### src/rtl/logic_proc_pkg.sv
// Shared types, code constants and the bitwise function helper for the
// serial logic sequencer.
package logic_proc_pkg;

  localparam int DEFAULT_WIDTH = 8;

  typedef enum logic [1:0] {
    IDLE  = 2'd0,
    SHIFT = 2'd1,
    HOLD  = 2'd2
  } seq_state_t;

  localparam logic [2:0] F_AND  = 3'b000;
  localparam logic [2:0] F_OR   = 3'b001;
  localparam logic [2:0] F_XOR  = 3'b010;
  localparam logic [2:0] F_ONE  = 3'b011;
  localparam logic [2:0] F_NAND = 3'b100;
  localparam logic [2:0] F_NOR  = 3'b101;
  localparam logic [2:0] F_XNOR = 3'b110;
  localparam logic [2:0] F_ZERO = 3'b111;

  localparam logic [1:0] R_PASS = 2'b00;
  localparam logic [1:0] R_TO_B = 2'b01;
  localparam logic [1:0] R_TO_A = 2'b10;
  localparam logic [1:0] R_SWAP = 2'b11;

  function automatic logic bit_op(input logic [2:0] f, input logic a, input logic b);
    logic res;
    case (f)
      F_AND:   res = a & b;
      F_OR:    res = a | b;
      F_XOR:   res = a ^ b;
      F_ONE:   res = 1'b1;
      F_NAND:  res = ~(a & b);
      F_NOR:   res = ~(a | b);
      F_XNOR:  res = ~(a ^ b);
      F_ZERO:  res = 1'b0;
      default: res = 1'b0;
    endcase
    return res;
  endfunction

endpackage

### src/rtl/compute_route.sv
// Zero-latency bitwise function and routing of the serial bits back into
// the MSBs of the two operand registers.
module compute_route
  import logic_proc_pkg::*;
(
  input  logic       a_out,
  input  logic       b_out,
  input  logic [2:0] f_sel,
  input  logic [1:0] r_sel,
  output logic       a_in,
  output logic       b_in
);

  logic f_bit;

  assign f_bit = bit_op(f_sel, a_out, b_out);

  // Route the function result and/or the operand LSBs to the MSB inputs.
  always_comb begin
    a_in = a_out;
    b_in = b_out;
    case (r_sel)
      R_PASS: begin a_in = a_out; b_in = b_out; end
      R_TO_B: begin a_in = a_out; b_in = f_bit; end
      R_TO_A: begin a_in = f_bit; b_in = b_out; end
      R_SWAP: begin a_in = b_out; b_in = a_out; end
      default: begin a_in = a_out; b_in = b_out; end
    endcase
  end

endmodule

### src/rtl/logic_sequencer.sv
// Sequencer for a WIDTH-cycle serial bitwise operation over two external
// right-shift registers: FSM, shift counter and captured F/R selects.
module logic_sequencer
  import logic_proc_pkg::*;
#(
  parameter int WIDTH = DEFAULT_WIDTH
) (
  input  logic       Clk,
  input  logic       Reset_n,
  input  logic       Execute,
  input  logic       LoadA,
  input  logic       LoadB,
  input  logic [2:0] F,
  input  logic [1:0] R,
  input  logic       A_out,
  input  logic       B_out,
  output logic       Shift_En,
  output logic       Ld_A,
  output logic       Ld_B,
  output logic       A_In,
  output logic       B_In,
  output logic       Busy,
  output logic       Done
);

  localparam int CW = (WIDTH > 1) ? $clog2(WIDTH) : 1;
  localparam logic [CW-1:0] LAST = CW'(WIDTH - 1);

  seq_state_t    state;
  logic [CW-1:0] cnt;
  logic [2:0]    f_q;
  logic [1:0]    r_q;
  logic          shift_r;
  logic          done_r;
  logic          in_idle;

  // FSM, shift counter, operation capture and registered strobes.
  always_ff @(posedge Clk or negedge Reset_n) begin
    if (!Reset_n) begin
      state   <= IDLE;
      cnt     <= '0;
      f_q     <= F_AND;
      r_q     <= R_PASS;
      shift_r <= 1'b0;
      done_r  <= 1'b0;
    end else begin
      case (state)
        IDLE: begin
          done_r <= 1'b0;
          cnt    <= '0;
          // A pending load always takes priority over starting an operation.
          if (Execute && !LoadA && !LoadB) begin
            state   <= SHIFT;
            f_q     <= F;
            r_q     <= R;
            shift_r <= 1'b1;
          end else begin
            shift_r <= 1'b0;
          end
        end
        SHIFT: begin
          if (cnt == LAST) begin
            state   <= HOLD;
            cnt     <= '0;
            shift_r <= 1'b0;
            done_r  <= 1'b1;
          end else begin
            cnt     <= cnt + {{(CW-1){1'b0}}, 1'b1};
            shift_r <= 1'b1;
            done_r  <= 1'b0;
          end
        end
        HOLD: begin
          shift_r <= 1'b0;
          done_r  <= 1'b0;
          // Waiting for Execute to fall makes a held request run only once.
          if (!Execute) begin
            state <= IDLE;
          end else begin
            state <= HOLD;
          end
        end
        default: begin
          state   <= IDLE;
          cnt     <= '0;
          shift_r <= 1'b0;
          done_r  <= 1'b0;
        end
      endcase
    end
  end

  // Load strobes pass through only while idle and out of reset.
  assign in_idle  = Reset_n && (state == IDLE);
  assign Ld_A     = in_idle && LoadA;
  assign Ld_B     = in_idle && LoadB;
  assign Shift_En = shift_r;
  assign Busy     = shift_r;
  assign Done     = done_r;

  compute_route u_compute_route (
    .a_out (A_out),
    .b_out (B_out),
    .f_sel (f_q),
    .r_sel (r_q),
    .a_in  (A_In),
    .b_in  (B_In)
  );

endmodule

### config.mk
export PLATFORM = asap7
export DESIGN_NAME = logic_sequencer
export DESIGN_NICKNAME = d
export VERILOG_FILES = /design/src/rtl/logic_proc_pkg.sv /design/src/rtl/compute_route.sv /design/src/rtl/logic_sequencer.sv
export SDC_FILE = /design/constraint.sdc
export NUM_CORES = 1
export LEC_CHECK = 0
export ABC_AREA = 1
export ABC_CLOCK_PERIOD_IN_PS = 440
export BUFFER_PORTS_ARGS = -buffer_cell BUFx2_ASAP7_75t_R
export CAP_MARGIN = 10
export CORE_MARGIN = 1
export CORE_UTILIZATION = 57
export CORNER = TC
export DETAILED_ROUTE_END_ITERATION = 8
export PLACE_DENSITY = 0.84
export SYNTH_ARGS = -nofsm -noshare
export SYNTH_HDL_FRONTEND = slang
export SYNTH_SLANG_ARGS = --single-unit
### constraint.sdc
# times in ps, capacitances in fF
create_clock -name Clk -period 440 [get_ports Clk]
set_input_delay 44 -clock Clk [delete_from_list [all_inputs] [get_ports Clk]]
set_output_delay 44 -clock Clk [all_outputs]
set_load 2 [all_outputs]
Word level (Yosys, flattened, before mapping):

Cells that the tools add are included.

* add/sub/neg operators: 1
* eq/ne operators: 15
* mux-type cells: 14
* bitwise logic cells: 6
* reductions and logical operators: 14

Operator list (number)
* $eq 3x3->1 const B: 5
* $pmux 1 s8: 1
* $eq 2x2->1 const B: 3
* $eq 3x2->1 const B: 2
* $mux 2: 3
* $pmux 1 s3: 2
* $pmux 2 s3: 1
* $pmux 3 s2: 1
* $logic_and 1x1->1: 5
* $eq 2x1->1 const B: 2
* $logic_not 2->1: 2
* $mux 1: 4
* $ne 2x2->1 const B: 2
* $reduce_and 2->1: 2
* $reduce_or 2->1: 2
* $add 3x1->3 const B: 1
* $eq 3x1->1 const B: 1
* $logic_not 3->1: 1
* $mux 3: 1
* $not 1->1: 3
* $logic_not 1->1: 2
* $pmux 1 s2: 1
* $and 1x1->1: 1
* $or 1x1->1: 1
* $xor 1x1->1: 1

* bits in registers: 12
* bits of input ports: 12
* output and inout bits: 7
* word-level logic and storage cells: 56

Logic depth before layout (Yosys ltp):

Gate-level depths: netlist of the first run.

* word-level depth: 5
* gate-level depth with buffers: 7

Cells and area by module:

A second synthesis of the first run with hierarchy kept.

* cells, all modules: 98
* area total of the unflattened synthesis: 13.530 um^2

Modules (own cells, without submodules)
* logic_sequencer: times used 1, cells each 65, area each 10.293 um^2
* compute_route: times used 1, cells each 33, area each 3.237 um^2

Worst setup path before layout of the first run:

Ideal clock, no wire load.

* kind: reg2out
* from: register f_q[0]
* to: output A_In
* arrival: 182.1 ps
* data required time: 396.0 ps
* slack: 213.9 ps
* stages on the path, launching flop included: 8
* buffers on the path: 0
* path through: DFFASRHQNx1 INVx1 NAND2x1 NOR2x1 OAI21x1 NAND2x1 OAI21x1 OAI21x1

* cells in the longest elaborated chain, start to end: 3
* elaborated cells on any way between the ends: 10
* those cells by class: eq/ne: 7; mux: 2; reduce/logical: 1

Ends and longest elaborated chain
* from (decl): RTL line logic_sequencer.sv:31 `logic [2:0] f_q;`
* from (signal assigned): RTL line logic_sequencer.sv:42 `f_q <= F_AND;`
* from (signal assigned): RTL line logic_sequencer.sv:54 `f_q <= F;`
* $eq 3x3->1 (tied with other cells): RTL line logic_proc_pkg.sv:29 `case (f)`
* $pmux 1 s8 *: RTL line logic_proc_pkg.sv:29
* $pmux 1 s3 *: RTL line compute_route.sv:22 `case (r_sel)`
* to (decl): RTL line logic_sequencer.sv:20 `output logic A_In,`

Mark *: on every way between the ends. The rest lies on a longest branch, timed or not.

Worst setup path in the final report of the first run:

Same ends and word-level chain as after synthesis.

==> results of run 1 <==
[area by class of cell]
type,instances,area [µm²]
multi-input combinational,52,5.35
sequential,12,4.55
fill,110,3.97
timing repair buffer,18,1.31
tap,30,0.875
inverter,12,0.525
tie,12,0.525
clock buffer,4,0.394
[sequential cells by signal (all words and copies together), names as in the netlist]
signal	cells
Busy	1
r_q	2
cnt	3
Done	1
f_q	3
state	2
[cells in the final DEF (no fill, tap or decap)]
cell type / instances
AO32x1: 1
AND3x4: 1
OR2x2: 1
NAND3x1: 1
BUFx2: 21
AO21x2: 3
DFFASRHQNx1: 12
AOI21x1: 1
AOI22x1: 2
NAND2x1: 8
TIEHIx1: 12
NOR2x1: 12
AO21x1: 5
INVx1: 12
AND3x1: 3
OA21x2: 2
AND2x4: 1
AO22x1: 1
XNOR2x1: 1
OAI21x1: 6
BUFx8: 1
AND2x2: 3
[metal layers]
| layer | vias to the layer above | global-route usage (%) | part of all wire [%] |
|---|---|---|---|
| M1 | 300 | - | - |
| M2 | 394 | 11.1 | 35 |
| M3 | 43 | 11.2 | 50 |
| M4 | 13 | 1.84 | 7.3 |
| M5 | 0 | 3.13 | 6.7 |
| M6 | 0 | 0 | 0 |
| M7 | - | 0 | 0 |
[power by group]
group	switching, mW	internal, mW	leakage (nW)
logic	0.0437	0.0422	5.90
clock network	0.0105	0.0145	0.443
registers	0.0198	0.0500	2.02
[how the worst max path moves through the flow]
| stage | depth (start not counted) | slack (ps) | endpoint |
|---|---|---|---|
| 2_1_floorplan | 7 | 214 | A_In |
| 3_3_place_gp | 8 | 189 | A_In |
| 3_5_place_dp | 8 | 185 | A_In |
| 4_1_cts | 8 | 137 | A_In |
| 5_1_grt | 8 | 126 | A_In |
| 6_report | 8 | 136 | A_In |
[cell families after synthesis]
group | after synthesis | synth area share (%)
AND/OR/NAND/NOR | 30 | 26.4
AO/OA/AOI/OAI | 21 | 21.2
buffers and inverters | 15 | 8.70
flip-flops | 12 | 41.8
XOR/XNOR | 1 | 1.61
other | 1 | 0.402
[stage by stage]
stage	std cells	util, %	instance area, µm²	hold WS [ps]	setup WS (ps)
3_5_place_dp	136	75.1	13.1	51.0	185
4_1_cts	140	77.3	13.5	2.51	137
5_1_grt	140	77.3	13.5	1.70	126
2_1_floorplan	91	-	11.4	22.8	214
6_report	140	77.3	13.5	3.36	136
3_3_place_gp	136	75.1	13.1	50.4	189
==> impl_metrics.toml, run 1 <==
[cts]
cts.path.max_buffers = 2
clock-root-buffer = "BUFx2"
ctsHtreeMaxLevel = 1
cts.repair.resized = 0
cts_setup_buffers = 0
cts_hold_repair.buffers = 0
cts-buffers-inserted = 3
cts.clk_slew.worst_paths_ps = 22
clk_latency_ps = 40
cts_tree = "built"
cts.sinks = 12

[worst_setup_path]
critPathArrivalTime_ps = 260
r2r_end = "r_q[1]$_DFFE_PN0P_"
r2r_start = "state[0]$_DFFE_PN0P_"
timing.critical_path.fanout_max = 5
timing.critical_path.cells = "INVx1 > NAND2x1 > NOR2x1 > OAI21x1 > NAND2x1 > OAI21x1 > OAI21x1 > BUFx2"
r2r_cells = 4
required_time_of_the_critical_path_ps = 396
setup.worst_path.start = "f_q[0]$_DFFE_PN0P_"
endpoint_kind = "output port"
critPathBufInv = 2
cp-start-kind = "register"
cp_slowest_stage_delay_ps = 80
critical-path-top-cell-by-count = "OAI21x1"
critical_path_class = "register to output port"
path_delay_family = "flip-flops"
reg_to_reg_slack_setup_ps = 245
timing.critical_path.slowest_stage_cell = "DFFASRHQNx1"

[die]
number_of_top_level_pins = 19
start_util_pct = 62.2
std_cell_rows = 15
die_h_um = 6.37
die-area_um2 = 40.6
die_w_um = 6.37
core-area_um2 = 17.5

[place]
place_congestion = 0.486
detailed_place_hpwl_um = 147
io_buffers = 18

[drt]
drt_pre_antenna_iters = 2
m2_length_um = 62
routed-via-count = 750
dr_wl_m3_um = 90
totalWireLength_um = 179
drt_wl_cell_um = 1.28
drcViolationCount = 0
detail_route.vias_per_cell = 5.36
length_of_routed_m4_wiring_um = 13
route.antenna.remaining_nets = 0
drt_iter0_markers = 27

[synth]
syn_avg_cell_area_um2 = 0.136
synthesis.area_um2 = 10.9
synth_ff_type = "DFFASRHQNx1"
yosys_warnings = 1
ys_seq_elements = 12
syn-instance-count = 80
sequential_area_share_after_synthesis_pct = 41.8
synth.cells.most_frequent = "DFFASRHQNx1, INVx1, NOR2x1, NAND2x1, OAI21x1"
post-synth-top-area-cell = "DFFASRHQNx1"
ys_top_cells_by_area = "DFFASRHQNx1, NOR2x1, NAND2x1"
synth_async_sr_flop_share_pct = 100
synthDistinctLibCells = 23
synth_top_area_share_pct = 41.8

[cells_and_area]
finalNetCount = 123
num_antenna_cells = 0
post_route_cells_drive_above_1_share_pct = 30.0
syn_to_layout_area_delta_pct = 24.2

[timing]
rsz0062_at_grt = "false"
fin_setup_tns_ps = 0
peak_clock_frequency_supported_by_timing_mhz = 3290
slew-limit-headroom_pct = 80.8
finalHoldViolCount = 0
finalWorstPathRequiredPeriod_ps = 304
worst-slew-pin-transition_ps = 61.4
fin_skew_ps = 2.45
maxSlewViolCount = 0
report.final.setup_viol = 0
fin_crit_sh_pct = 69.1

[run]
max_cap_viol_count = 0

[global_route]
grt_pass1_vias = 770
maximum_number_of_pins_on_one_net_before_global_route_repair = 15
grt_pass1_wl_um = 296
grt_overflow_total = 0
groute.usage.overall_pct = 5.53

[power_and_ir_drop]
total_power_mw = 0.181
power-per-cell-area_mw_per_mm2 = 13400
vdd_ir_drop_max_v = 0.00363
leakage_nw = 8.37

[run_status]
status = "completed"

[min_path]
worstHoldPathType = "input pin to asynchronous set/reset pin"
Power figures use the tool's default switching activity.
==> run 2, diff against run 1 <==
--- a/config.mk
+++ b/config.mk
@@ -6,14 +6,15 @@
 export NUM_CORES = 1
 export LEC_CHECK = 0
 export ABC_AREA = 1
-export ABC_CLOCK_PERIOD_IN_PS = 440
+export ABC_CLOCK_PERIOD_IN_PS = 320
 export BUFFER_PORTS_ARGS = -buffer_cell BUFx2_ASAP7_75t_R
 export CAP_MARGIN = 10
+export CORE_ASPECT_RATIO = 1.2
 export CORE_MARGIN = 1
-export CORE_UTILIZATION = 57
+export CORE_UTILIZATION = 53
 export CORNER = TC
 export DETAILED_ROUTE_END_ITERATION = 8
-export PLACE_DENSITY = 0.84
+export PLACE_DENSITY = 0.79
 export SYNTH_ARGS = -nofsm -noshare
 export SYNTH_HDL_FRONTEND = slang
 export SYNTH_SLANG_ARGS = --single-unit
==> constraint.sdc (replaced) <==
# times in ps, capacitances in fF
create_clock -name Clk -period 320 [get_ports Clk]
set_input_delay 32 -clock Clk [delete_from_list [all_inputs] [get_ports Clk]]
set_output_delay 32 -clock Clk [all_outputs]
set_load 2 [all_outputs]
==> run 2 against run 1 <==
Net effect:
- sequential cell count stayed put
- worst hold slack better by 2.5 ps
- combinational power is 36% higher
- largest cell class unchanged
- register-to-register slack worse by 120 ps
- first-iteration DRC count is 81% lower
- largest power group unchanged
- global-route usage is 0.25 points higher
- critical endpoint is now B_In
- core utilization is 9.1 points lower
- critical path depth stayed put
- sequential power is 38% higher
==> impl_metrics.toml, run 2 (synthesis gave the netlist of run 1 again) <==
[run_status]
status = "completed"

[worst_setup_path]
critical-path-top-cell-by-count = "OAI21x1"
cp-start-kind = "register"
critPathBufInv = 2
critPathArrivalTime_ps = 258
endpoint_kind = "output port"
timing.critical_path.slowest_stage_cell = "DFFASRHQNx1"
cp_slowest_stage_delay_ps = 80
critical_path_class = "register to output port"
path_delay_family = "flip-flops"
timing.critical_path.fanout_max = 5
timing.critical_path.cells = "INVx1 > NAND2x1 > NOR2x1 > OAI21x1 > NAND2x1 > OAI21x1 > OAI21x1 > BUFx2"
required_time_of_the_critical_path_ps = 288

[place]
post-place-ws_ps = 76.9
place_congestion = 0.471
dp_cells = 142
detailed_place_hpwl_um = 144
io_buffers = 18

[timing]
finalHoldViolCount = 0
worst-slew-pin-transition_ps = 61.4
fin_skew_ps = 2.63
finalWorstPathRequiredPeriod_ps = 290
peak_clock_frequency_supported_by_timing_mhz = 3450
report.final.setup_viol = 0
slew-limit-headroom_pct = 80.8
rsz0062_at_grt = "false"
maxSlewViolCount = 0
timing.final.ws_setup_ps = 30.4
fin_crit_sh_pct = 90.5
fin_setup_tns_ps = 0

[cts]
cts.clk_slew.worst_paths_ps = 21
clock-root-buffer = "BUFx2"
cts_tree = "built"
clk_latency_ps = 40
cts-buffers-inserted = 3
cts_setup_buffers = 0
ctsHtreeMaxLevel = 1
cts.path.max_buffers = 2
cts.sinks = 12

[cells_and_area]
biggestRegsByFlops = "cnt: 3 flops, f_q: 3 flops"
num_antenna_cells = 0
utilization_pct = 68.2
most-common-layout-cells = "BUFx2, DFFASRHQNx1, TIEHIx1, INVx1, NOR2x1"
layoutNonFillerInstCount = 146
multiInputGateArea_um2 = 5.35
layout.filler_cells = 124
sequential_cell_area_um2 = 4.55
post_route_cells_drive_above_1_share_pct = 30.0
syn_to_layout_area_delta_pct = 24.9
finalNetCount = 124
layout.cells.most_common = "BUFx2"

[global_route]
grt_pass1_wl_um = 306
grt_pass1_vias = 729
groute.usage.overall_pct = 5.78
grt_overflow_total = 0
maximum_number_of_pins_on_one_net_before_global_route_repair = 15

[die]
std_cell_rows = 18
number_of_top_level_pins = 19
core-area_um2 = 19.9
start_util_pct = 54.6
die-area_um2 = 42.8
die_h_um = 6.97
die_w_um = 6.14

[drt]
detail_route.vias_per_cell = 5.14
drcViolationCount = 0
drt_iter0_markers = 5
drt_pre_antenna_iters = 4
drt_wl_cell_um = 1.17
routed-via-count = 750
route.antenna.remaining_nets = 0
totalWireLength_um = 171

[min_path]
worstHoldPathType = "input pin to asynchronous set/reset pin"

[power_and_ir_drop]
leakage_nw = 8.20
pwr-share-seq_pct = 40.7
vdd_ir_drop_max_v = 0.00542
power-per-cell-area_mw_per_mm2 = 17400
netSwitchingPower_mw = 0.0998
power.share.combinational_pct = 49.6
power.switching_fraction_pct = 42.2
cellInternalPower_mw = 0.137
power_frac_clock_pct = 9.7

[run]
max_cap_viol_count = 0
## run 2: cell count changes in the layout (fill, tap and decap cells not counted)
cell / before / now
BUFx2: 21 / 22
BUFx8: 1 / 0
## run 2: stage by stage
step	hold WS [ps]	cell area [µm²]	power, mW
2_1_floorplan	10.8	11.4	0.196
3_3_place_gp	39.0	13.3	0.212
3_5_place_dp	39.0	13.3	0.215
4_1_cts	6.35	13.6	0.238
5_1_grt	5.18	13.6	0.246
6_report	5.89	13.6	0.236
## run 2: worst register-to-register path: stages (launching register included)
cell         delay (ps)
DFFASRHQNx1          77
AND2x4               33
AND3x4               32
NOR2x1               17
AO21x1               19
## run 2: what timing repair did
| action | CTS | global route |
|---|---|---|
| resized for setup | 0 | 0 |
| endpoints found under the hold margin | 12 | 0 |
| hold buffers | 1 | 0 |
## run 2: layout make-up
type / instances / area share, %
multi-input cells: 52 / 39.3
flip-flops and latches: 12 / 33.4
repair buffers: 19 / 10.2
well taps: 36 / 7.72
inverters: 12 / 3.86
tie cells: 12 / 3.86
clock buffers: 3 / 1.61
## run 2: worst paths after layout
check | start | cells after the start | end | slack, ps
worst max-delay path | f_q[0]$_DFFE_PN0P_ | 8 | B_In | 30
worst min-delay path | Reset_n | 2 | state[1]$_DFFE_PN0P_ | 6
worst max register to register | state[0]$_DFFE_PN0P_ | 4 | f_q[0]$_DFFE_PN0P_ | 127
worst min register to register | cnt[2]$_DFFE_PN0N_ | 2 | Done$_DFF_PN0_ | 75
max in group asynchronous | Reset_n | 2 | r_q[1]$_DFFE_PN0P_ | 294
min in group Clk | R[0] | 2 | r_q[0]$_DFFE_PN0P_ | 11
## run 2: routing by layer
metal	global-route usage (%)	routed length, µm	vias up
M3	10.5	82	40
M7	0	0	-
M6	0	0	0
M2	12.0	60	395
M5	3.67	11	0
M1	-	-	302
M4	2.60	17	13
## run 2: power by group through the flow
stage	clock network, mW	logic [mW]	registers, mW
finish	0.0229	0.117	0.0963
global route	0.0247	0.124	0.0982
CTS	0.0233	0.118	0.0965
detailed placement	0	0.117	0.0977
global placement	0	0.115	0.0968
floorplan	0	0.105	0.0915
==> run 3, diff against run 2 <==
--- a/config.mk
+++ b/config.mk
@@ -11,10 +11,12 @@
 export CAP_MARGIN = 10
 export CORE_ASPECT_RATIO = 1.2
 export CORE_MARGIN = 1
-export CORE_UTILIZATION = 53
+export CORE_UTILIZATION = 55
 export CORNER = TC
 export DETAILED_ROUTE_END_ITERATION = 8
-export PLACE_DENSITY = 0.79
+export PLACE_DENSITY = 0.8
 export SYNTH_ARGS = -nofsm -noshare
 export SYNTH_HDL_FRONTEND = slang
+export SYNTH_HIERARCHICAL = 1
+export SYNTH_MINIMUM_KEEP_SIZE = 0
 export SYNTH_SLANG_ARGS = --single-unit
==> run 3 against run 2 <==
Net effect:
- sequential power shrank 22%
- first-iteration DRC count rose by 20%
- cell count increased by 14%
- synthesized area grew 24%
- sequential cell count is the same
- register-to-register slack improved by 3 ps
- largest power group unchanged
==> impl_metrics.toml, run 3 <==
[cts]
cts_setup_buffers = 0
cts.clk_slew.worst_paths_ps = 23
cts.sinks = 12
cts.path.max_buffers = 2
ctsHtreeMaxLevel = 1
clk_latency_ps = 41
cts.repair.resized = 0
cts_tree = "built"
clock-root-buffer = "BUFx2"
cts-buffers-inserted = 3

[timing]
worst_hold_slack_ps = 4.90
slew-limit-headroom_pct = 81.5
worst-slew-pin-transition_ps = 59.3
maxSlewViolCount = 0
peak_clock_frequency_supported_by_timing_mhz = 3390
fin_setup_tns_ps = 0
fin_skew_ps = 2.79
report.final.setup_viol = 0
rsz0062_at_grt = "false"
finalHoldViolCount = 0
fin_crit_sh_pct = 92.3
finalWorstPathRequiredPeriod_ps = 295

[die]
core-area_um2 = 23.0
std_cell_rows = 19
die-area_um2 = 48.5
start_util_pct = 58.8
die_h_um = 7.43
number_of_top_level_pins = 19
die_w_um = 6.53

[synth]
syn-instance-count = 98
yosys.cell_count.top_type = "INVx1"
synth_top_area_share_pct = 33.6
post-synth-top-area-cell = "DFFASRHQNx1"
syn_avg_cell_area_um2 = 0.138
synth.cells.most_frequent = "INVx1, OAI21x1, DFFASRHQNx1, NOR2x1, NAND2x2"
synth_ff_type = "DFFASRHQNx1"
synthDistinctLibCells = 27
synth_async_sr_flop_share_pct = 100
ys_seq_elements = 12
sequential_area_share_after_synthesis_pct = 33.6
ys_top_cells_by_area = "DFFASRHQNx1, OAI21x1, NAND2x2"
yosys_warnings = 33
synthesis.area_um2 = 13.5

[cells_and_area]
syn_to_layout_area_delta_pct = 22.2
finalNetCount = 142
biggestRegsByFlops = "cnt: 3 flops, f_q: 3 flops"
most-common-layout-cells = "BUFx2, INVx1, OAI21x1"
layout.cells.most_common = "BUFx2"
utilization_pct = 71.9
post_route_cells_drive_above_1_share_pct = 35.7
num_antenna_cells = 0

[power_and_ir_drop]
power-per-cell-area_mw_per_mm2 = 17100
leakage_nw = 10.3
vdd_ir_drop_max_v = 0.00601
total_power_mw = 0.282

[worst_setup_path]
timing.critical_path.fanout_max = 3
path_delay_family = "buffers and inverters"
timing.critical_path.cells = "INVx1 > INVx1 > NAND2x1 > NOR2x1 > OAI21x1 > NAND2x1 > OAI21x1 > NAND2x2 > BUFx2"
r2r_end = "f_q[0]$_DFFE_PN0P_"
reg_to_reg_slack_setup_ps = 130
endpoint_kind = "output port"
critPathArrivalTime_ps = 263
cp-start-kind = "register"
cp_slowest_stage_delay_ps = 57
r2r_start = "state[0]$_DFFE_PN0P_"
critPathBufInv = 3
critical_path_class = "register to output port"
timing.critical_path.slowest_stage_cell = "DFFASRHQNx1"
r2r_cells = 4
required_time_of_the_critical_path_ps = 288

[drt]
totalWireLength_um = 191
routed-via-count = 819
drt_wl_cell_um = 1.14
drt_pre_antenna_iters = 4
drt_iter0_markers = 6
drcViolationCount = 0
detail_route.vias_per_cell = 4.90
route.antenna.remaining_nets = 0

[global_route]
grt_pass1_wl_um = 344
grt_pass1_vias = 820
maximum_number_of_pins_on_one_net_before_global_route_repair = 15
groute.usage.overall_pct = 5.43
grt_overflow_total = 0

[min_path]
worstHoldPathType = "input pin to asynchronous set/reset pin"

[run_status]
status = "completed"

[place]
io_buffers = 18
detailed_place_hpwl_um = 165
place_congestion = 0.527

[run]
max_cap_viol_count = 0
run 3: cell types whose count changed after synthesis, moves of 4 or more:
| cell | before | now |
|---|---|---|
| INVx2 | 0 | 4 |
| AO21x1 | 5 | 1 |
| OAI21x1 | 6 | 14 |
| NAND2x1 | 8 | 4 |
| NAND2x2 | 0 | 8 |
| NAND3x1 | 1 | 5 |
run 3: layer usage:
| layer | wire (µm) | global-route usage (%) | up-vias |
|---|---|---|---|
| M1 | - | - | 351 |
| M2 | 71 | 10.8 | 434 |
| M3 | 99 | 11.2 | 25 |
| M4 | 13 | 2.26 | 9 |
| M5 | 8 | 2.22 | 0 |
| M6 | 0 | 0 | 0 |
| M7 | 0 | 0 | - |
run 3: worst max-delay path by stage:
stage / from / endpoint / slack, ps / cells after the start
after floorplan: f_q[1]$_DFFE_PN0P_ / A_In / 101 / 8
after global placement: f_q[0]$_DFFE_PN0P_ / B_In / 78 / 9
after detailed placement: f_q[1]$_DFFE_PN0P_ / B_In / 72 / 9
after CTS: f_q[1]$_DFFE_PN0P_ / B_In / 24 / 9
after global routing: f_q[1]$_DFFE_PN0P_ / B_In / 14 / 9
final: f_q[1]$_DFFE_PN0P_ / B_In / 25 / 9
run 3: per-stage QoR:
| stage | instances | setup WS (ps) | cell area (µm²) |
|---|---|---|---|
| after global routing | 167 | 13.9 | 16.5 |
| after floorplan | 109 | 101 | 14.0 |
| final | 167 | 24.7 | 16.5 |
| after detailed placement | 162 | 71.5 | 16.1 |
| after CTS | 167 | 23.9 | 16.5 |
| after global placement | 162 | 77.5 | 16.1 |
run 3: area by class of cell:
class | count | area [µm²]
fill | 121 | 6.46
inverter | 21 | 1.08
clock buffer | 4 | 0.394
sequential | 12 | 4.55
tie | 12 | 0.525
multi-input combinational | 61 | 7.49
timing repair buffer | 19 | 1.39
tap | 38 | 1.11
run 3: where the power goes:
group | internal (mW) | total [mW] | switching [mW]
clock network | 0.0200 | 0.0344 | 0.0144
registers | 0.0627 | 0.0751 | 0.0124
logic | 0.0654 | 0.173 | 0.107
total | 0.148 | 0.282 | 0.134
run 3: cell families (layout without fill, tap and decap cells):
| group | after synthesis | after routing | share of synthesized area [%] |
|---|---|---|---|
| buffers and inverters | 24 | 44 | 10.7 |
| xor gates and xnor gates | 2 | 2 | 2.37 |
| DFF | 12 | 12 | 33.6 |
| AOI/OAI and AO/OA | 20 | 20 | 17.6 |
| and+or+nand+nor | 39 | 39 | 35.5 |
| other | 1 | 12 | 0.323 |
run 3: repair_timing:
item | 4_1_cts | 5_1_grt
hold endpoints to repair | 12 | 0
setup endpoints to repair | 0 | 0
hold buffers | 1 | 0
